The PDK used here is IHP SG13G2 with a modified .lib file: the timing, capacitance and power values were changed, while the .lef, .gds and wire RC files are unchanged. All results below are for the modified .lib, and differ from what the original PDK gives.

==> src/rtl/llc_lookup_stage.sv <==
// ---------------------------------------------------------------------------------------------
// llc_lookup_stage
//
// Purpose:
//   Sits downstream of the LLC input decoder. It pops one decoded packet from the decoder-to-mem
//   FIFO and issues a read of the tag/state arrays for that packet's set. After the fixed array
//   latency it runs the way search (lowest hit way, lowest empty way). The registered result is
//   then held for the process_request stage under a valid/ready handshake. Only one lookup is in
//   flight at a time. Idle-class packets are popped and discarded without a read.
//
// Ports:
//   clk, rst               clock; synchronous active-high reset
//   fifo_mem_empty/pop     decoder-to-mem FIFO status and pop strobe
//   in_class/look/set/tag  FIFO head fields (in_class is one-hot, bit 0 = idle)
//   stage_flush            abandon any in-flight lookup; wins over everything but rst
//   mem_rd_en/set          array read strobe and index
//   mem_rd_tags/states     array read data, way i at [i*W +: W]
//   out_valid/ready        result handshake
//   out_*                  registered packet fields and way-search result
//
// Optional feature:
//   Define LLC_LOOKUP_PERF_CNT_EN to add saturating hit/miss counters:
//   perf_clr (in), perf_hit_cnt (out, 32), perf_miss_cnt (out, 32).
// ---------------------------------------------------------------------------------------------
module llc_lookup_stage #(
    parameter int unsigned SET_BITS   = 9,
    parameter int unsigned TAG_BITS   = 14,
    parameter int unsigned WAYS       = 16,
    parameter int unsigned STATE_BITS = 3,
    parameter int unsigned RD_LATENCY = 2
) (
    input  logic                       clk,
    input  logic                       rst,
    input  logic                       fifo_mem_empty,
    output logic                       fifo_mem_pop,
    input  logic [9:0]                 in_class,
    input  logic                       in_look,
    input  logic [SET_BITS-1:0]        in_set,
    input  logic [TAG_BITS-1:0]        in_tag,
    input  logic                       stage_flush,
    output logic                       mem_rd_en,
    output logic [SET_BITS-1:0]        mem_rd_set,
    input  logic [WAYS*TAG_BITS-1:0]   mem_rd_tags,
    input  logic [WAYS*STATE_BITS-1:0] mem_rd_states,
    output logic                       out_valid,
    input  logic                       out_ready,
    output logic [9:0]                 out_class,
    output logic [SET_BITS-1:0]        out_set,
    output logic [TAG_BITS-1:0]        out_tag,
    output logic                       out_hit,
    output logic [$clog2(WAYS)-1:0]    out_way,
    output logic [STATE_BITS-1:0]      out_hit_state,
    output logic                       out_empty_found,
    output logic [$clog2(WAYS)-1:0]    out_empty_way
`ifdef LLC_LOOKUP_PERF_CNT_EN
    ,
    input  logic                       perf_clr,
    output logic [31:0]                perf_hit_cnt,
    output logic [31:0]                perf_miss_cnt
`endif
);

    localparam int unsigned WayW = $clog2(WAYS);
    localparam int unsigned CntW = (RD_LATENCY > 1) ? $clog2(RD_LATENCY) : 1;
    // WAIT lasts RD_LATENCY cycles; the counter runs down to 0 on the sampling cycle.
    localparam logic [CntW-1:0] CntLoad = CntW'(RD_LATENCY - 1);

    localparam logic [1:0] StIdle = 2'd0;
    localparam logic [1:0] StWait = 2'd1;
    localparam logic [1:0] StHold = 2'd2;

    logic [1:0]          state_q, state_d;
    logic [CntW-1:0]     cnt_q, cnt_d;

    // Packet captured at issue, used while its read is outstanding.
    logic [9:0]          cap_class_q;
    logic [SET_BITS-1:0] cap_set_q;
    logic [TAG_BITS-1:0] cap_tag_q;
    logic                cap_look_q;

    logic                can_take;
    logic                issue;
    logic                capture;

    logic                srch_hit;
    logic [WayW-1:0]     srch_way;
    logic [STATE_BITS-1:0] srch_state;
    logic                srch_empty;
    logic [WayW-1:0]     srch_empty_way;

    // ------------------------------------------------------------------
    // Issue logic: a packet may be taken from IDLE, or from HOLD in the
    // same cycle the consumer accepts the current result.
    // ------------------------------------------------------------------
    always_comb begin
        can_take = !rst && !stage_flush && !fifo_mem_empty &&
                   ((state_q == StIdle) || ((state_q == StHold) && out_ready));
        // Idle-class packets are popped but never read.
        issue        = can_take && !in_class[0];
        fifo_mem_pop = can_take;
        mem_rd_en    = issue;
        mem_rd_set   = issue ? in_set : '0;
        out_valid    = (state_q == StHold);
        capture      = (state_q == StWait) && (cnt_q == '0) && !stage_flush;
    end

    // ------------------------------------------------------------------
    // Next-state logic
    // ------------------------------------------------------------------
    always_comb begin
        state_d = state_q;
        cnt_d   = cnt_q;
        case (state_q)
            StIdle: begin
                if (issue) begin
                    state_d = StWait;
                    cnt_d   = CntLoad;
                end
            end
            StWait: begin
                if (cnt_q == '0) begin
                    state_d = StHold;
                end else begin
                    cnt_d = cnt_q - CntW'(1);
                end
            end
            StHold: begin
                if (out_ready) begin
                    if (issue) begin
                        state_d = StWait;
                        cnt_d   = CntLoad;
                    end else begin
                        state_d = StIdle;
                    end
                end
            end
            default: state_d = StIdle;
        endcase
        if (stage_flush) begin
            state_d = StIdle;
        end
    end

    // ------------------------------------------------------------------
    // Way search. Scanning from the top down lets the lowest index win
    // for both the hit and the empty-way result.
    // ------------------------------------------------------------------
    always_comb begin
        srch_hit       = 1'b0;
        srch_way       = '0;
        srch_state     = '0;
        srch_empty     = 1'b0;
        srch_empty_way = '0;
        for (int i = WAYS - 1; i >= 0; i--) begin
            if (cap_look_q &&
                (mem_rd_tags[i*TAG_BITS +: TAG_BITS] == cap_tag_q) &&
                (mem_rd_states[i*STATE_BITS +: STATE_BITS] != '0)) begin
                srch_hit   = 1'b1;
                srch_way   = WayW'(i);
                srch_state = mem_rd_states[i*STATE_BITS +: STATE_BITS];
            end
            if (mem_rd_states[i*STATE_BITS +: STATE_BITS] == '0) begin
                srch_empty     = 1'b1;
                srch_empty_way = WayW'(i);
            end
        end
    end

    // ------------------------------------------------------------------
    // State and result registers
    // ------------------------------------------------------------------
    always_ff @(posedge clk) begin
        if (rst) begin
            state_q         <= StIdle;
            cnt_q           <= '0;
            cap_class_q     <= '0;
            cap_set_q       <= '0;
            cap_tag_q       <= '0;
            cap_look_q      <= 1'b0;
            out_class       <= '0;
            out_set         <= '0;
            out_tag         <= '0;
            out_hit         <= 1'b0;
            out_way         <= '0;
            out_hit_state   <= '0;
            out_empty_found <= 1'b0;
            out_empty_way   <= '0;
        end else begin
            state_q <= state_d;
            cnt_q   <= cnt_d;
            if (issue) begin
                cap_class_q <= in_class;
                cap_set_q   <= in_set;
                cap_tag_q   <= in_tag;
                cap_look_q  <= in_look;
            end
            // Outputs change only when a new result lands; they hold otherwise.
            if (capture) begin
                out_class       <= cap_class_q;
                out_set         <= cap_set_q;
                out_tag         <= cap_tag_q;
                out_hit         <= srch_hit;
                out_way         <= srch_way;
                out_hit_state   <= srch_state;
                out_empty_found <= srch_empty;
                out_empty_way   <= srch_empty_way;
            end
        end
    end

`ifdef LLC_LOOKUP_PERF_CNT_EN
    // cap_look_q still belongs to the held packet during the handshake cycle:
    // a following issue only overwrites it at the closing edge.
    always_ff @(posedge clk) begin
        if (rst || perf_clr) begin
            perf_hit_cnt  <= '0;
            perf_miss_cnt <= '0;
        end else if (out_valid && out_ready && cap_look_q) begin
            if (out_hit) begin
                if (perf_hit_cnt != 32'hFFFF_FFFF) begin
                    perf_hit_cnt <= perf_hit_cnt + 32'd1;
                end
            end else begin
                if (perf_miss_cnt != 32'hFFFF_FFFF) begin
                    perf_miss_cnt <= perf_miss_cnt + 32'd1;
                end
            end
        end
    end
`endif

endmodule

==> config.mk <==
export PLATFORM = ihp-sg13g2
export DESIGN_NAME = llc_lookup_stage
export DESIGN_NICKNAME = d
export VERILOG_FILES = /design/src/rtl/llc_lookup_stage.sv
export SDC_FILE = /design/constraint.sdc
export NUM_CORES = 1
export LEC_CHECK = 0
export ABC_AREA = 1
export BUFFER_PORTS_ARGS = -buffer_cell sg13g2_buf_2
export CAP_MARGIN = 20
export CORE_MARGIN = 20
export CORE_UTILIZATION = 48
export DETAILED_ROUTE_END_ITERATION = 7
export LIB_FILES = /design/modified/sg13g2_stdcell_typ_1p20V_25C.lib
export PLACE_DENSITY = 0.81
export SLEW_MARGIN = 20
export SYNTH_ARGS = -nofsm -noshare
export SYNTH_HDL_FRONTEND = slang
export SYNTH_SLANG_ARGS = --single-unit
==> constraint.sdc <==
create_clock -name clk -period 1.32 [get_ports clk]
set_input_delay 0.132 -clock clk [delete_from_list [all_inputs] [get_ports clk]]
set_output_delay 0.132 -clock clk [all_outputs]
set_load 0.05 [all_outputs]
==> ihp-sg13g2_excerpts/config.mk <==
# Excerpt of ihp-sg13g2/config.mk
# A value set with ?= is a default, which the design's own settings replace.
export DONT_USE_CELLS += \
sg13g2_lgcp_1 \
sg13g2_sighold \
sg13g2_slgcp_1 \
sg13g2_dfrbp_2
export MIN_ROUTING_LAYER    ?= Metal2
export MAX_ROUTING_LAYER    ?= Metal5
==> ihp-sg13g2_excerpts/tech.lef <==
# Excerpt of ihp-sg13g2/lef/sg13g2_tech.lef
LAYER Metal2
  TYPE ROUTING ;
  DIRECTION VERTICAL ;
  PITCH 0.48 ;
  WIDTH 0.20 ;
END Metal2
LAYER Metal3
  TYPE ROUTING ;
  DIRECTION HORIZONTAL ;
  PITCH 0.42 ;
  WIDTH 0.20 ;
END Metal3
LAYER Metal4
  TYPE ROUTING ;
  DIRECTION VERTICAL ;
  PITCH 0.48 ;
  WIDTH 0.20 ;
END Metal4
LAYER Metal5
  TYPE ROUTING ;
  DIRECTION HORIZONTAL ;
  PITCH 0.42 ;
  WIDTH 0.20 ;
END Metal5
# Excerpt of ihp-sg13g2/lef/sg13g2_stdcell.lef
SITE CoreSite
  CLASS CORE ;
  SIZE 0.48 BY 3.78 ;
END CoreSite
==> ihp-sg13g2_excerpts/setRC.tcl <==
# Excerpt of ihp-sg13g2/setRC.tcl
# kohm/um and pF/um, for estimates until the routed wires are extracted.
set_layer_rc -layer Metal2 -resistance 2.53519E-03 -capacitance 1.69121E-04
set_layer_rc -layer Metal3 -resistance 1.54329E-03 -capacitance 1.82832E-04
set_layer_rc -layer Metal4 -resistance 6.31424E-04 -capacitance 1.66454E-04
set_layer_rc -layer Metal5 -resistance 6.84051E-04 -capacitance 8.57431E-05
set_wire_rc -signal -resistance 2.07259E-03 -capacitance 1.73072E-04
set_wire_rc -clock -resistance 2.48603E-03 -capacitance 1.44812E-04
==> ihp-sg13g2_excerpts/modified/cells.lib <==
/* modified .lib: these are not the original PDK's values */
/* Excerpt of the modified library that the flow read. Cells: for some kinds of gate, the type with
   the most total area after synthesis of the first run. It also covers part of the worst setup path
   after synthesis of the first run. Delay tables are given for some arcs of that path, cut to the
   rows and columns near its slews and loads. Of an arc's conditions, only those that set its delay
   on the path are kept. Further tables are examples, with their first few index points only.
   Everything else is left out. */
/* /design/modified/sg13g2_stdcell_typ_1p20V_25C.lib (modified) */
library (sg13g2_stdcell_typ_1p20V_25C) {
  delay_model : table_lookup;
  capacitive_load_unit (1,pf);
  leakage_power_unit : "1pW";
  time_unit : "1ns";
  voltage_unit : "1V";
  nom_voltage : 1.2;
  power_lut_template (POWER_7x7ds1) {
    variable_1 : input_transition_time;
    variable_2 : total_output_net_capacitance;
  }
  lu_table_template (TIMING_DELAY_7x7ds1) {
    variable_1 : input_net_transition;
    variable_2 : total_output_net_capacitance;
  }
  power_lut_template (passive_POWER_7x1ds1) {
    variable_1 : input_transition_time;
  }
  cell (sg13g2_a21oi_1) {
    area : 9.072;
    cell_leakage_power : 122.49;
    pin (Y) {
      direction : "output";
      function : "!((A1*A2)+B1)";
      max_capacitance : 0.3;
      timing () {
        related_pin : "B1";
        timing_sense : negative_unate;
        timing_type : combinational;
        when : "(A1 * !A2)";
        cell_fall (TIMING_DELAY_7x7ds1) {
          index_1 ("0.3294, 0.6408");
          index_2 ("0.001, 0.0234");
          values ( \
            "0.091027, 0.266715", \
            "0.116484, 0.364566" \
          );
        }
      }
    }
    pin (A1) {
      direction : "input";
      capacitance : 0.00265225;
      rise_capacitance : 0.00262761;
      fall_capacitance : 0.00267689;
    }
    pin (A2) {
      direction : "input";
      capacitance : 0.00268355;
      rise_capacitance : 0.00272432;
      fall_capacitance : 0.00264278;
    }
    pin (B1) {
      direction : "input";
      capacitance : 0.0025329;
      rise_capacitance : 0.00259494;
      fall_capacitance : 0.00247086;
    }
  }
  cell (sg13g2_and3_1) {
    area : 12.7008;
    cell_leakage_power : 171.595;
    pin (X) {
      direction : "output";
      function : "(A*B*C)";
      max_capacitance : 0.3;
      timing () {
        related_pin : "A";
        timing_sense : positive_unate;
        timing_type : combinational;
        cell_rise (TIMING_DELAY_7x7ds1) {
          index_1 ("0.0186, 0.0966");
          index_2 ("0.001, 0.0234, 0.039");
          values ( \
            "0.0988904, 0.182059, 0.230418", \
            "0.13387, 0.2176, 0.266276" \
          );
        }
      }
    }
    pin (A) {
      direction : "input";
      capacitance : 0.00291608;
      rise_capacitance : 0.00290789;
      fall_capacitance : 0.00292425;
    }
    pin (B) {
      direction : "input";
      capacitance : 0.00289157;
      rise_capacitance : 0.00294001;
      fall_capacitance : 0.00284313;
    }
    pin (C) {
      direction : "input";
      capacitance : 0.00290085;
      rise_capacitance : 0.0029631;
      fall_capacitance : 0.0028386;
    }
  }
  cell (sg13g2_buf_16) {
    area : 45.36;
    cell_leakage_power : 2313.6;
    pin (X) {
      direction : "output";
      function : "A";
      max_capacitance : 4.8;
    }
    pin (A) {
      direction : "input";
      capacitance : 0.0155154;
      rise_capacitance : 0.0157756;
      fall_capacitance : 0.0152552;
    }
  }
  cell (sg13g2_buf_2) {
    area : 9.072;
    pin (X) {
      direction : "output";
      function : "A";
      max_capacitance : 0.6;
      timing () {
        related_pin : "A";
        timing_sense : positive_unate;
        timing_type : combinational;
        cell_fall (TIMING_DELAY_7x7ds1) {
          index_1 ("0.0186, 0.0966, 0.174");
          index_2 ("0.001, 0.0468");
          values ( \
            "0.0604372, 0.121342", \
            "0.0963554, 0.158548", \
            "0.11997, 0.184048" \
          );
        }
      }
    }
    pin (A) {
      direction : "input";
      capacitance : 0.00238353;
      rise_capacitance : 0.00242333;
      fall_capacitance : 0.00234372;
    }
  }
  cell (sg13g2_dfrbpq_1) {
    area : 48.9888;
    cell_leakage_power : 842.351;
    pin (Q) {
      direction : "output";
      function : "IQ";
      max_capacitance : 0.3;
      timing () {
        related_pin : "CLK";
        timing_sense : non_unate;
        timing_type : rising_edge;
        cell_fall (TIMING_DELAY_7x7ds1) {
          index_1 ("0.0186, 0.0966");
          index_2 ("0.001, 0.0234");
          values ( \
            "0.138857, 0.188206", \
            "0.172705, 0.222168" \
          );
        }
      }
    }
    pin (CLK) {
      direction : "input";
      capacitance : 0.00279738;
      rise_capacitance : 0.00299904;
      fall_capacitance : 0.0025621;
      internal_power () {
        rise_power (passive_POWER_7x1ds1) {
          index_1 ("0.0186, 0.0966, 0.174");
          values ( \
            "0.0101631, 0.00980766, 0.00983195" \
          );
        }
      }
    }
    pin (D) {
      direction : "input";
      capacitance : 0.00143382;
      rise_capacitance : 0.00142363;
      fall_capacitance : 0.00144402;
    }
    pin (RESET_B) {
      direction : "input";
      capacitance : 0.00513753;
      rise_capacitance : 0.00514756;
      fall_capacitance : 0.00512916;
    }
    ff (IQ,IQN) {
      clear : "RESET_B'";
      clocked_on : "CLK";
      next_state : "D";
    }
  }
  cell (sg13g2_inv_1) {
    area : 5.4432;
    cell_leakage_power : 113.406;
    pin (Y) {
      direction : "output";
      function : "!(A)";
      max_capacitance : 0.3;
      timing () {
        related_pin : "A";
        timing_sense : negative_unate;
        timing_type : combinational;
        cell_rise (TIMING_DELAY_7x7ds1) {
          index_1 ("0.0186, 0.0966");
          index_2 ("0.001, 0.0234, 0.039");
          values ( \
            "0.0271454, 0.112064, 0.169141", \
            "0.0525801, 0.16814, 0.227491" \
          );
        }
      }
    }
    pin (A) {
      direction : "input";
      capacitance : 0.00295347;
      rise_capacitance : 0.00300678;
      fall_capacitance : 0.00290018;
    }
  }
  cell (sg13g2_mux2_1) {
    area : 18.144;
    cell_leakage_power : 330.094;
    pin (X) {
      direction : "output";
      function : "(!S*A0)+(S*A1)";
      max_capacitance : 0.3;
      timing () {
        related_pin : "A0";
        timing_sense : positive_unate;
        timing_type : combinational;
        cell_rise (TIMING_DELAY_7x7ds1) {
          index_1 ("0.0186, 0.0966, 0.174");
          index_2 ("0.001, 0.0234");
          values ( \
            "0.0777625, 0.147273", \
            "0.112718, 0.182556", \
            "0.136505, 0.207222" \
          );
        }
      }
    }
    pin (A0) {
      direction : "input";
      capacitance : 0.00239127;
      rise_capacitance : 0.00242779;
      fall_capacitance : 0.00235475;
    }
    pin (A1) {
      direction : "input";
      capacitance : 0.00248076;
      rise_capacitance : 0.00251713;
      fall_capacitance : 0.0024444;
    }
    pin (S) {
      direction : "input";
      capacitance : 0.00434327;
      rise_capacitance : 0.00438307;
      fall_capacitance : 0.00430347;
    }
  }
  cell (sg13g2_nand2_1) {
    area : 7.2576;
    cell_leakage_power : 79.6207;
    pin (Y) {
      direction : "output";
      function : "!(A*B)";
      max_capacitance : 0.3;
      timing () {
        related_pin : "A";
        timing_sense : negative_unate;
        timing_type : combinational;
        cell_rise (TIMING_DELAY_7x7ds1) {
          index_1 ("0.0186, 0.0966, 0.174");
          index_2 ("0.001, 0.0234");
          values ( \
            "0.0218093, 0.0833859", \
            "0.0419574, 0.124332", \
            "0.0520121, 0.156776" \
          );
        }
      }
      internal_power () {
        related_pin : "B";
        rise_power (POWER_7x7ds1) {
          index_1 ("0.0186, 0.0966, 0.174");
          index_2 ("0.001, 0.0234");
          values ( \
            "0.0012468, 0.0013411", \
            "0.00114929, 0.00125409", \
            "0.00122365, 0.00121467" \
          );
        }
      }
    }
    pin (A) {
      direction : "input";
      capacitance : 0.0032611;
      rise_capacitance : 0.00330823;
      fall_capacitance : 0.00321397;
    }
    pin (B) {
      direction : "input";
      capacitance : 0.00336528;
      rise_capacitance : 0.00349851;
      fall_capacitance : 0.00323203;
    }
  }
  cell (sg13g2_nor2_1) {
    area : 7.2576;
    cell_leakage_power : 91.2159;
    pin (Y) {
      direction : "output";
      function : "!(A+B)";
      max_capacitance : 0.3;
      internal_power () {
        related_pin : "B";
        rise_power (POWER_7x7ds1) {
          index_1 ("0.0186, 0.0966, 0.174");
          index_2 ("0.001, 0.0234, 0.039");
          values ( \
            "0.00124528, 0.00147819, 0.00147959", \
            "0.00119877, 0.00133699, 0.00135679", \
            "0.00128468, 0.00132466, 0.00133527" \
          );
        }
      }
    }
    pin (A) {
      direction : "input";
      capacitance : 0.00264539;
      rise_capacitance : 0.0026206;
      fall_capacitance : 0.00267019;
    }
    pin (B) {
      direction : "input";
      capacitance : 0.00253958;
      rise_capacitance : 0.00260371;
      fall_capacitance : 0.00247545;
    }
  }
  cell (sg13g2_nor2b_1) {
    area : 9.072;
    pin (Y) {
      direction : "output";
      function : "!(A+!B_N)";
      max_capacitance : 0.3;
      timing () {
        related_pin : "A";
        timing_sense : negative_unate;
        timing_type : combinational;
        cell_rise (TIMING_DELAY_7x7ds1) {
          index_1 ("0.0186, 0.0966, 0.174");
          index_2 ("0.039, 0.0648, 0.108");
          values ( \
            "0.247926, 0.390344, 0.628844", \
            "0.281897, 0.424856, 0.66378", \
            "0.315369, 0.457924, 0.696744" \
          );
        }
      }
      timing () {
        related_pin : "B_N";
        timing_sense : positive_unate;
        timing_type : combinational;
        cell_rise (TIMING_DELAY_7x7ds1) {
          index_1 ("0.3294, 0.6408, 1.263");
          index_2 ("0.001, 0.0234");
          values ( \
            "0.151354, 0.278585", \
            "0.191691, 0.321918", \
            "0.247328, 0.38344" \
          );
        }
      }
    }
    pin (A) {
      direction : "input";
      capacitance : 0.00254343;
      rise_capacitance : 0.00260772;
      fall_capacitance : 0.00247913;
    }
    pin (B_N) {
      direction : "input";
      capacitance : 0.00197136;
      rise_capacitance : 0.00199763;
      fall_capacitance : 0.00194509;
    }
  }
  cell (sg13g2_o21ai_1) {
    area : 9.072;
    cell_leakage_power : 191.226;
    pin (Y) {
      direction : "output";
      function : "!((A1+A2)*B1)";
      max_capacitance : 0.3;
      timing () {
        related_pin : "A2";
        timing_sense : negative_unate;
        timing_type : combinational;
        cell_fall (TIMING_DELAY_7x7ds1) {
          index_1 ("0.0186, 0.0966, 0.174");
          index_2 ("0.001, 0.0234");
          values ( \
            "0.0467937, 0.159071", \
            "0.0744531, 0.200802", \
            "0.0895728, 0.235206" \
          );
        }
      }
    }
    pin (A1) {
      direction : "input";
      capacitance : 0.00414701;
      rise_capacitance : 0.00426094;
      fall_capacitance : 0.00403307;
    }
    pin (A2) {
      direction : "input";
      capacitance : 0.00410894;
      rise_capacitance : 0.00433887;
      fall_capacitance : 0.003879;
    }
    pin (B1) {
      direction : "input";
      capacitance : 0.00394784;
      rise_capacitance : 0.00405853;
      fall_capacitance : 0.00383716;
    }
  }
  cell (sg13g2_or2_1) {
    area : 9.072;
    cell_leakage_power : 160.853;
    pin (X) {
      direction : "output";
      function : "(A+B)";
      max_capacitance : 0.3;
      timing () {
        related_pin : "A";
        timing_sense : positive_unate;
        timing_type : combinational;
        cell_rise (TIMING_DELAY_7x7ds1) {
          index_1 ("0.0186, 0.0966");
          index_2 ("0.001, 0.0234, 0.039");
          values ( \
            "0.0535484, 0.116224, 0.157485", \
            "0.0888539, 0.152027, 0.193338" \
          );
        }
      }
    }
    pin (A) {
      direction : "input";
      capacitance : 0.00219719;
      rise_capacitance : 0.00218878;
      fall_capacitance : 0.00220559;
    }
    pin (B) {
      direction : "input";
      capacitance : 0.00204444;
      rise_capacitance : 0.00209057;
      fall_capacitance : 0.00199829;
    }
  }
  cell (sg13g2_tiehi) {
    area : 7.2576;
    cell_leakage_power : 77.2279;
    pin (L_HI) {
      direction : "output";
      function : "1";
    }
  }
  cell (sg13g2_xor2_1) {
    area : 14.5152;
    cell_leakage_power : 177.424;
    pin (X) {
      direction : "output";
      function : "(A^B)";
      max_capacitance : 0.3;
      timing () {
        related_pin : "A";
        timing_sense : non_unate;
        timing_type : combinational;
        cell_rise (TIMING_DELAY_7x7ds1) {
          index_1 ("0.0186, 0.0966, 0.174");
          index_2 ("0.001, 0.0234, 0.039");
          values ( \
            "0.0569644, 0.184947, 0.272602", \
            "0.0847194, 0.217054, 0.304994", \
            "0.101704, 0.244081, 0.332758" \
          );
        }
      }
    }
    pin (A) {
      direction : "input";
      capacitance : 0.00677942;
      rise_capacitance : 0.00686011;
      fall_capacitance : 0.00669872;
    }
    pin (B) {
      direction : "input";
      capacitance : 0.00606002;
      rise_capacitance : 0.00615579;
      fall_capacitance : 0.00596425;
    }
  }
}
# results with the modified .lib
======== Use of the excerpt's cells after synthesis of the first run ========
cells by type
  library cell      number  total area (um^2)
  dfrbpq_1          83      4,066.1
  nor2_1            263     1,908.7
  nand2_1           144     1,045.1
  buf_16            18      816.5
  nor2b_1           87      789.3
  a21oi_1           74      671.3
  o21ai_1           70      635.0
  inv_1             107     582.4
  xor2_1            20      290.3
  buf_2             4       36.3
  mux2_1            2       36.3
  or2_1             3       27.2
  and3_1            1       12.7
  tiehi             1       7.3
  other types (24)  385     4,571.8
  all cells         1,262   15,496.3

======== Cell delays on the worst setup path before layout of the first run ========
Ideal clock, no wire load.
start of the path
  path type ............................... reg2reg
  launch clock arrival .................... 0.0000 ns
arcs
  library cell  arc       edges         input slew (ns)  output load (pF)  arc delay (ns)  arrival at the output (ns)
  dfrbpq_1      CLK -> Q  rise -> fall  0.0000           0.0082            0.1467          0.1467
  inv_1         A -> Y    fall -> rise  0.0317           0.0095            0.0657          0.2124
  o21ai_1       A2 -> Y   rise -> fall  0.0641           0.0024            0.0708          0.2832
  nor3_1        C -> Y    fall -> rise  0.0427           0.0520            0.4949          0.7780
  nor2b_1       B_N -> Y  rise -> rise  0.6413           0.0024            0.2000          0.9781
  buf_2         A -> X    rise -> rise  0.0479           0.0254            0.1066          1.0847
  inv_1         A -> Y    rise -> fall  0.0625           0.0192            0.1128          1.1975
  buf_2         A -> X    fall -> fall  0.0937           0.0262            0.1292          1.3268
  nor2b_1       A -> Y    fall -> rise  0.0532           0.0526            0.3382          1.6649
  a21oi_1       B1 -> Y   rise -> fall  0.4246           0.0025            0.1118          1.7768
  nor2_1        B -> Y    fall -> rise  0.1207           0.0014            0.0624          1.8392
at the end point
  arrival time ............................ 1.8392 ns
  required time ........................... 1.2074 ns
  setup slack ............................. -0.6318 ns

# results with the modified .lib
==> metrics.txt, run 1 <==
io pins=369; slew margin rel.=89.6%; fin worst setup slack=-381 ps; Cell Area, Synth=15,500 um2; Hold Path Class=in2reg; Synth warnings=1; clk_skew=6.80 ps; Post-Place Cells=1,925; Rows=46; Hold Vio Cnt, Final=0; post-DP HPWL=47.6 mm; fmax=588 MHz; Yosys cell types=38; CTS clk-pin slew, worst paths=30 ps; first-pass GRT wire length=82.4 mm; length of routed wiring on Metal2=26.1 mm; CTS root buf=buf_8; Metal4 wire len=5.62 mm; vias=11,700; GPL Wtd Cong=0.641; total of max-cap violations=0; antenna-violating nets left=0; Die X=220 um; CP Launch Type=register; crit path kind=reg2reg; failing checks=max-fanout violations, negative setup slack; Critical Path AT=1880 ps; vias in the first global route=11,300; buffer levels on the longest clock path=2; largest net degree at the start of global routing=17; vias per cell=5.75; area delta synth->final=49.1%; slowest CP cell=dfrbpq_1; final core utilization=74.0%; RSZ-0062 raised after global routing=true; area share of the largest cell type after synthesis=26.2%; synth cell count leaders=263 x nor2_1, 144 x nand2_1, 107 x inv_1; CP cell instances=buf_8, inv_16, nand2_2, o21ai_1, a21oi_1, nand4_1, buf_2, nor2_2, buf_2, nand2_2, nor2b_2, nor2_2, nor2_1, nor2b_2, nor2b_2, nor2b_2, nor2b_2, nor2b_2, nor2b_2, nor2b_2, nor2b_2; Worst setup EP type=register; register area=4090 um2; Period Utilization, post-route=129%; Leakage=977 nW; htree depth=4; DR pass1 iterations=5; multi-input combinational cell area=9400 um2; Die Ht=220 um; initial antenna violation count=0; post-synthesis instance total=1,262; DR iter-0 viols=892; worst-margin pin slew=260 ps; TAP cells=0; Starting Density=49.6%; Filler cells=1,479; n_diodes=0; register area share after synthesis=26.2%; routed wire length per instance=28.6 um; TritonCTS buffer count=17; IO buf count=368; Critical Path Fanout Max=7; critical path depth=21; Finished Layout Cells=2,027; count leader, synth=nor2_1; # clock sinks=83; CP most frequent cell=nor2b_2; DIE AREA=48,300 um2; layout cell share with drive strength beyond 1=35.0%; Synth area leaders=dfrbpq_1 26%, nor2_1 12%, nand2_1 6.7%; fin crit period=1700 ps; drt drc=0; max-fanout violation count=1; Bufs and invs on worst path=4; Post-synth top flop=dfrbpq_1; CP peak stage delay=170 ps; Setup crit start=cap_tag_q[4]; Yosys reg bits=83; Routed WL=57.9 mm; Final Net Count=2,327; largest delay contributor family on the critical path=simple AND/OR/NAND/NOR gates; syn avg cell area=12.3 um2; R2R depth=21; Core Box Area=31,200 um2; max-slew violation count=0; Min-Delay Startpoint=in_class[8]; Yosys top cell by area=dfrbpq_1; CTS tree=built; worst-skew pair later-pin latency=280 ps; Peak VDD IR=0.0152 V; Worst EP required=1500 ps; endpoints failing setup=18; Congestion Overflow GR=0; PwrDens=277 nW/um2; run status=finished, violations left; reg2reg start=cap_tag_q[4]; hold path depth=3; Metal3 wire length=25.9 mm; GR Util All Layers=15.3%
-- power by group --
group | total, W | internal, W | switching, W
logic | 0.00116 | 0.000452 | 0.000706
clock network | 0.00202 | 0.00118 | 0.000845
registers | 0.00322 | 0.00319 | 0.0000284
-- cells by family after synthesis --
| group | synth area share (%) |
|---|---|
| AO/OA/AOI/OAI | 10.9 |
| XOR/XNOR | 3.56 |
| buffers and inverters | 16.0 |
| flip-flops | 26.2 |
| multiplexers | 0.234 |
| other | 0.0468 |
| AND/OR/NAND/NOR | 43.0 |
-- final cells by class --
cell class	count	share of cell area [%]
tie	83	2.61
clock buffer	17	3.24
clock inverter	13	0.306
multi-input combinational	980	40.7
timing repair buffer	721	31.2
inverter	130	4.26
sequential	83	17.7
-- worst register-to-register path, stage by stage (launching register included) --
cell and delay [ps]:
dfrbpq_1 170, buf_8 100, inv_16 50, nand2_2 30
o21ai_1 60, a21oi_1 130, nand4_1 140, buf_2 120
nor2_2 90, buf_2 130, nand2_2 40, nor2b_2 80
nor2_2 50, nor2_1 40, nor2b_2 80, nor2b_2 50
nor2b_2 30, nor2b_2 50, nor2b_2 40, nor2b_2 60
nor2b_2 40, nor2b_2 40
-- per-layer routing --
layer / vias up / part of all wire [%] / global-route usage [%]
Metal5: - / 0.44 / 0
Metal4: 33 / 9.7 / 2.41
Metal3: 801 / 45 / 25.2
Metal2: 5236 / 45 / 35.1
Metal1: 5591 / - / -
-- what timing repair did --
item	4_1_cts	5_1_grt
hold buffers	0	0
setup buffers	40	37
endpoints found under the setup margin	18	53
pin swaps	50	59
resized for setup	91	79
-- placed cells by master, fill, tap and decap left out, drive strengths merged --
cell	instances
and2	1
nor2b	108
or4	1
nand3	17
mux2	2
a221oi	13
tiehi	83
and3	1
a22oi	12
nor3	75
inv	143
nor2	281
o21ai	70
a21o	5
nand2	154
nand4	32
xor2	20
nand3b	3
dfrbpq	83
buf	738
xnor2	18
nor4	39
a21oi	74
nand2b	51
or2	3
-- state kept, by name, indices dropped and copies added (netlist names) --
register / count
out_way: 4
out_set: 9
out_empty_found: 1
cap_tag_q: 14
cap_class_q: 10
cnt_q: 1
cap_set_q: 9
out_empty_way: 4
cap_look_q: 1
out_tag: 14
state_q: 2
out_class: 10
out_hit: 1
out_hit_state: 3
-- per-stage QoR --
step	area, um2	TNS [ps]	total power (W)	worst slack, ps	hold WS, ps
after floorplan	16300	-2220	0.00378	-142	239
after global placement	20700	-2200	0.00425	-298	268
final	23100	-2820	0.00640	-381	22.5
after CTS	22400	-2030	0.00634	-297	3.45
after detailed placement	20700	-2610	0.00427	-339	277
after global routing	23100	-4250	0.00664	-476	1.68
-- worst paths after layout --
check                                         to  slack, ps
worst min-delay path              cap_class_q[8]         20
worst max-delay path            out_hit_state[2]       -380
worst max register to register  out_hit_state[2]       -380
worst min register to register    cap_class_q[6]        280
No activity file was read; power rests on OpenSTA's default activity.
==> run 2: changes to the inputs <==
--- a/config.mk
+++ b/config.mk
@@ -8,11 +8,15 @@
 export ABC_AREA = 1
 export BUFFER_PORTS_ARGS = -buffer_cell sg13g2_buf_2
 export CAP_MARGIN = 20
+export CELL_PAD_IN_SITES_DETAIL_PLACEMENT = 0
+export CELL_PAD_IN_SITES_GLOBAL_PLACEMENT = 2
 export CORE_MARGIN = 20
-export CORE_UTILIZATION = 48
+export CORE_UTILIZATION = 27
+export CTS_BUF_LIST = sg13g2_buf_4 sg13g2_buf_8
 export DETAILED_ROUTE_END_ITERATION = 7
+export GPL_TIMING_DRIVEN = 0
 export LIB_FILES = /design/modified/sg13g2_stdcell_typ_1p20V_25C.lib
-export PLACE_DENSITY = 0.81
+export PLACE_DENSITY = 0.8
 export SLEW_MARGIN = 20
 export SYNTH_ARGS = -nofsm -noshare
 export SYNTH_HDL_FRONTEND = slang
# results with the modified .lib
==> run 2 against run 1 <==
The run still ends with max-fanout violations, negative setup slack unresolved. Maximum frequency is 5.5% lower. Non-clock buffer count is 104 lower. Total power decreased by 7.8%. First-iteration DRC count decreased by 25%. Critical path type unchanged. Largest cell class unchanged.
==> metrics.txt, run 2 (synthesized netlist as in run 1, its figures left out) <==
first-pass GRT wire length=92.5 mm (+12%); slew margin rel.=82.5% (-7.1 points); Peak VDD IR=0.00347 V (-77%); Die X=280 um (+27%); Finished Cell Area=24,100 um2 (+4.2%); vias in the first global route=10,800 (-3.7%); max-fanout violation count=1 (unchanged); PwrDens=245 nW/um2 (-12%); fmax=555 MHz (-5.5%); Starting Density=27.7% (-22 points); top flop regs=cap_tag_q x14, out_tag x14; vias=10,800 (-7.6%); run status=finished, violations left; CP Launch Type=register; crit path kind=reg2reg; htree depth=4 (unchanged); Post-CTS Hold Buffers=0 (unchanged); vias per cell=5.59 (-2.7%); Die Ht=280 um (+27%); n_diodes=0 (unchanged); initial antenna violation count=0 (unchanged); post-DP HPWL=56.9 mm (+20%); endpoints failing setup=18 (unchanged); TAP cells=0 (unchanged); CTS tree=built; Critical Path Fanout Max=8 (+1); total power=0.00590 W (-7.8%); multi-input combinational cell area=9570 um2 (+1.8%); Leakage=2940 nW (+200%); worst-margin pin slew=439 ps (+178 ps); Metal2 Use GR=26.8% (-8.4 points); clk_skew=7.54 ps (+0.744 ps); Worst setup EP type=register; io pins=369 (unchanged); Final Net Count=2,223 (-4.5%); # clock sinks=83 (unchanged); GPL Wtd Cong=0.560 (-13%); Core Box Area=56,000 um2 (+79%); most frequent cells in the layout=385 x buf_2, 216 x nor2_1, 131 x nand2_1, 116 x inv_1, 104 x buf_1; RSZ-0062 raised after global routing=true; Routed WL=68.6 mm (+19%); Congestion Overflow GR=0 (unchanged); worst-skew pair later-pin latency=230 ps (-50 ps); clock network power share=24.2% (-7.4 points); Metal4 wire len=2.59 mm (-54%); IO buf count=368 (unchanged); register area=4090 um2 (-0.13%); logic gate share of total power=21.6% (+3.5 points); Rows=62 (+35%); routed wire length per instance=35.6 um (+25%); Filler cells=3,677 (+150%); buffer levels on the longest clock path=2 (unchanged); fin worst setup slack=-481 ps (-99.5 ps); fin crit period=1800 ps (+99.5 ps); area delta synth->final=55.4%; switch share=26.6% (+1.9 points); Psw=0.00157 W (-0.77%); CTS clk-pin slew, worst paths=40 ps (about the same); Hold Path Class=in2reg; DR iter-0 viols=670 (-25%); Internal Power=0.00433 W (-10%); CTS root buf=buf_8; DIE AREA=78,200 um2 (+62%); Worst EP required=1450 ps (-50 ps); most common cell after layout, fill and taps aside=buf_2; busiest layer in global routing=Metal2; antenna-violating nets left=0 (unchanged); drt drc=0 (unchanged); max-slew violation count=0 (unchanged); Metal3 Track Usage GR=18.4% (-6.8 points); TritonCTS buffer count=17 (unchanged); Metal3 wire length=31.0 mm (+20%); GR Util All Layers=11.1% (-4.2 points); register share of total power=54.2% (+3.9 points); layout cell share with drive strength beyond 1=40.0% (+5.0 points); Critical Path AT=1930 ps (+50 ps); largest net degree at the start of global routing=17 (unchanged); Period Utilization, post-route=136% (+7.5 points); failing checks=max-fanout violations, negative setup slack; length of routed wiring on Metal2=35.0 mm (+34%); total of max-cap violations=0 (unchanged); GR Util Metal4=0.210% (-2.2 points); DR pass1 iterations=5 (unchanged); Placement Cell Area=20,100 um2 (-2.9%); Hold Vio Cnt, Final=0 (unchanged)
-- run 2: what timing repair did --
item,4_1_cts,5_1_grt
gates cloned,0,0
pin swaps,70,48
setup buffers,84,49
endpoints found under the setup margin,87,76
gates resized for setup,243,117
hold endpoints to repair,0,0
-- run 2: metal layers --
| layer | vias up | part of all wire (%) |
|---|---|---|
| Metal5 | - | 0.073 |
| Metal1 | 5392 | - |
| Metal2 | 5046 | 51 |
| Metal3 | 326 | 45 |
| Metal4 | 6 | 3.8 |
-- run 2: area by class of cell --
type	count	area share, %
plain buffers	62	7.16
clock inverters	15	0.339
inverters	130	4.43
multi-input cells	980	39.7
flip-flops and latches	83	17.0
tie cells	83	2.50
clock buffers	17	1.66
repair buffers	555	27.2
-- run 2: worst max-delay path: stages (launching register included) --
cell and delay (ps):
dfrbpq_1 160, buf_8 100, buf_8 80, buf_8 90
nand2b_1 40, nand3_1 150, nor4_2 240, nand2_2 130
nand2_2 70, buf_1 80, nor2_1 30, nor2b_2 80
nor2b_2 50, nor2b_2 30, nor2b_2 50, nor2b_2 40
nor2b_2 60, nor2b_2 40, nor2b_2 50, nor2b_2 30
nor2b_2 50, nor2b_2 30
-- run 2: power by group through the flow --
stage          Combinational [W]  Sequential, W  Clock (W)
2_1_floorplan           0.000535        0.00325          0
3_3_place_gp             0.00105        0.00323          0
3_5_place_dp             0.00109        0.00323          0
4_1_cts                  0.00122        0.00320    0.00145
5_1_grt                  0.00139        0.00320    0.00156
6_report                 0.00127        0.00320    0.00143
-- run 2: final timing paths --
path	startpoint	slack [ps]	depth (start not counted)	endpoint
hold reg to reg	cap_class_q[0]	280	1	cap_class_q[0]
setup reg to reg	cap_tag_q[9]	-480	21	out_hit_state[1]
hold / removal	in_class[7]	60	3	cap_class_q[7]
setup / recovery	cap_tag_q[9]	-480	21	out_hit_state[1]
-- run 2: metrics by stage --
| step | cells | setup slack (ps) | hold WS, ps | setup TNS [ps] | util (%) |
|---|---|---|---|---|---|
| global placement | 1712 | -594 | 266 | -9320 | 35.1 |
| finish | 1925 | -481 | 64.6 | -4140 | 43.0 |
| CTS | 1891 | -514 | 53.9 | -4100 | 41.2 |
| floorplan | 1344 | -142 | 239 | -2220 | - |
| detailed placement | 1776 | -1260 | 267 | -38740 | 35.9 |
| global route | 1925 | -623 | 22.0 | -7020 | 43.0 |
==> run 3: changes to the inputs <==
--- a/config.mk
+++ b/config.mk
@@ -7,7 +7,7 @@
 export LEC_CHECK = 0
 export ABC_AREA = 1
 export BUFFER_PORTS_ARGS = -buffer_cell sg13g2_buf_2
-export CAP_MARGIN = 20
+export CAP_MARGIN = 10
 export CELL_PAD_IN_SITES_DETAIL_PLACEMENT = 0
 export CELL_PAD_IN_SITES_GLOBAL_PLACEMENT = 2
 export CORE_MARGIN = 20
@@ -17,7 +17,7 @@
 export GPL_TIMING_DRIVEN = 0
 export LIB_FILES = /design/modified/sg13g2_stdcell_typ_1p20V_25C.lib
 export PLACE_DENSITY = 0.8
-export SLEW_MARGIN = 20
+export SLEW_MARGIN = 15
 export SYNTH_ARGS = -nofsm -noshare
 export SYNTH_HDL_FRONTEND = slang
 export SYNTH_SLANG_ARGS = --single-unit
==> constraint.sdc (replaced) <==
create_clock -name clk -period 1.32 [get_ports clk]
set_input_delay 0.264 -clock clk [delete_from_list [all_inputs] [get_ports clk]]
set_output_delay 0.264 -clock clk [all_outputs]
set_load 0.05 [all_outputs]
# results with the modified .lib
==> run 3 against run 2 <==
The run still ends with max-fanout violations, negative setup slack unresolved. Total power fell by 0.18%. Clock power barely moved. Sequential power barely moved. Critical endpoint unchanged. Largest power group unchanged.
==> metrics.txt, run 3 (synthesized netlist as in run 1, its figures left out) <==
run status=finished, violations left; failing checks=max-fanout violations, negative setup slack; CP Launch Type=register; Period Utilization, post-route=136% (-0.58 points); max-fanout violation count=1 (unchanged); post-DP HPWL=57.5 mm (+1.0%); vias=10,800 (+0.50%); Hold Path Class=in2reg; Leakage=2940 nW (about the same); Worst R2R Setup Slack=-470 ps (about the same); most frequent cells in the layout=378 x buf_2, 220 x nor2_1, 133 x nand2_1, 120 x buf_1, 114 x inv_1; Post-Place Cells=1,776 (unchanged); first-pass GRT wire length=94.2 mm (+1.9%); Die X=280 um (unchanged); Critical Path Fanout Max=8 (unchanged); Internal Power=0.00434 W (+0.20%); n_diodes=0 (unchanged); slew margin rel.=81.7% (-0.83 points); total of max-cap violations=0 (unchanged); antenna-violating nets left=0 (unchanged); initial antenna violation count=0 (unchanged); Finished Layout Cells=1,941 (+0.83%); vias in the first global route=11,000 (+1.7%); final core utilization=43.0% (about the same); most common cell after layout, fill and taps aside=buf_2; register share of total power=54.4% (+0.2 points); DR pass1 iterations=4 (-1); worst-skew pair later-pin latency=230 ps (about the same); largest net degree at the start of global routing=17 (unchanged); DR iter-0 viols=587 (-12%); clock network power share=23.8% (-0.4 points); R2R depth=21 (unchanged); DIE AREA=78,200 um2 (unchanged); Metal4 wire len=2.94 mm (+13%); Place WS=-1200 ps (+55.0 ps); Post-CTS Hold Buffers=0 (unchanged); Worst EP required=1450 ps (about the same); routed wire length per instance=35.9 um (+0.62%); Rows=62 (unchanged); CTS clk-pin slew, worst paths=30 ps (about the same); GR Util All Layers=11.4% (+0.22 points); Psw=0.00155 W (-1.2%); CTS tree=built; vias per cell=5.58 (-0.33%); Min-Delay Startpoint=in_tag[3]; reg2reg start=cap_tag_q[10]; buffer levels on the longest clock path=2 (unchanged); clk_skew=7.61 ps (+0.0732 ps); layout cell share with drive strength beyond 1=38.8% (-1.2 points); htree depth=4 (unchanged); area delta synth->final=55.6% (about the same); fmax=558 MHz (+0.43%); Die Ht=280 um (unchanged); reg2reg end=out_hit_state[1]; worst-margin pin slew=459 ps (+20.9 ps); Starting Density=27.7% (unchanged); PwrDens=244 nW/um2 (-0.27%); IO buf count=368 (unchanged); TAP cells=0 (unchanged); endpoints failing setup=17 (-1); Finished Cell Area=24,100 um2 (about the same); drt drc=0 (unchanged); Core Box Area=56,000 um2 (unchanged); hold path depth=3 (unchanged); crit path kind=reg2reg; logic gate share of total power=21.9% (+0.3 points); # clock sinks=83 (unchanged); Hold Vio Cnt, Final=0 (unchanged); Placement Cell Area=20,100 um2 (about the same); fin crit period=1790 ps (-7.64 ps); Worst setup EP type=register; fin worst setup slack=-473 ps (+7.64 ps); Congestion Overflow GR=0 (unchanged); hold endpoint=cap_tag_q[3]; switch share=26.3% (-0.27 points); length of routed wiring on Metal2=34.7 mm (-0.86%); Routed WL=69.6 mm (+1.5%); TritonCTS buffer count=17 (unchanged); CTS root buf=buf_8; RSZ-0062 raised after global routing=true; Peak VDD IR=0.00490 V (+41%); Critical Path AT=1920 ps (about the same); GPL Wtd Cong=0.559 (-0.14%); io pins=369 (unchanged); Metal3 wire length=31.9 mm (+3.0%); top flop regs=cap_tag_q x14, out_tag x14; max-slew violation count=0 (unchanged); Final Net Count=2,239 (+0.72%)
[run 3: cell type report]
cell class                      instances  area [um2]
Fill cell                            3683       31900
Multi-Input combinational cell        980        9500
Timing Repair Buffer                  573        6850
Sequential cell                        83        4090
Buffer                                 60        1550
Inverter                              130        1030
Tie cell                               83         602
Clock buffer                           17         401
Clock inverter                         15        81.6
[run 3: through the flow]
| step | TNS [ps] | total power [W] | hold slack, ps |
|---|---|---|---|
| 6_report | -4180 | 0.00589 | 209 |
| 4_1_cts | -5250 | 0.00588 | 186 |
| 3_5_place_dp | -46840 | 0.00432 | 276 |
| 3_3_place_gp | -16480 | 0.00428 | 266 |
| 5_1_grt | -6290 | 0.00615 | 170 |
| 2_1_floorplan | -5770 | 0.00378 | 257 |
[run 3: worst max-delay path, stage by stage (launching register included)]
cell,delay [ps]
dfrbpq_2,170
buf_16,80
buf_8,80
buf_4,120
nand2b_1,50
nand4_1,110
nor4_2,210
buf_1,120
buf_1,70
buf_1,60
nand3_1,70
nand3_1,50
nor2b_2,100
nor2b_2,30
nor2b_2,50
nor2b_2,40
nor2b_2,50
nor2b_2,40
nor2b_2,60
nor2b_2,40
nor2b_2,50
nor2b_2,30
[run 3: timing repair]
action                     CTS  global route
gates resized for setup    275            82
pin swaps                   65            47
setup buffers              116            41
setup endpoints to repair   89            75
[run 3: power groups by stage]
stage | Combinational [W] | Sequential (W) | Clock, W
final | 0.00129 | 0.00320 | 0.00140
after global routing | 0.00140 | 0.00320 | 0.00155
after floorplan | 0.000535 | 0.00325 | 0
after global placement | 0.00105 | 0.00323 | 0
after CTS | 0.00124 | 0.00320 | 0.00144
after detailed placement | 0.00109 | 0.00323 | 0
[run 3: how the worst max path moves through the flow]
stage | startpoint | to | cells past startpoint | slack (ps)
6_report | cap_tag_q[10] | out_hit_state[1] | 21 | -470
2_1_floorplan | stage_flush | mem_rd_set[5] | 8 | -220
3_5_place_dp | cap_tag_q[1] | out_hit_state[2] | 16 | -1200
3_3_place_gp | cap_tag_q[1] | out_hit_state[0] | 14 | -630
4_1_cts | cap_tag_q[2] | out_hit_state[0] | 20 | -470
5_1_grt | cap_tag_q[6] | out_hit_state[1] | 21 | -580
[run 3: per-layer routing]
metal	up-vias	track usage, %	share of wire [%]
Metal1	5430	-	-
Metal3	325	19.0	46
Metal4	6	0.662	4.2
Metal2	5063	26.6	50
Metal5	-	0	0.12
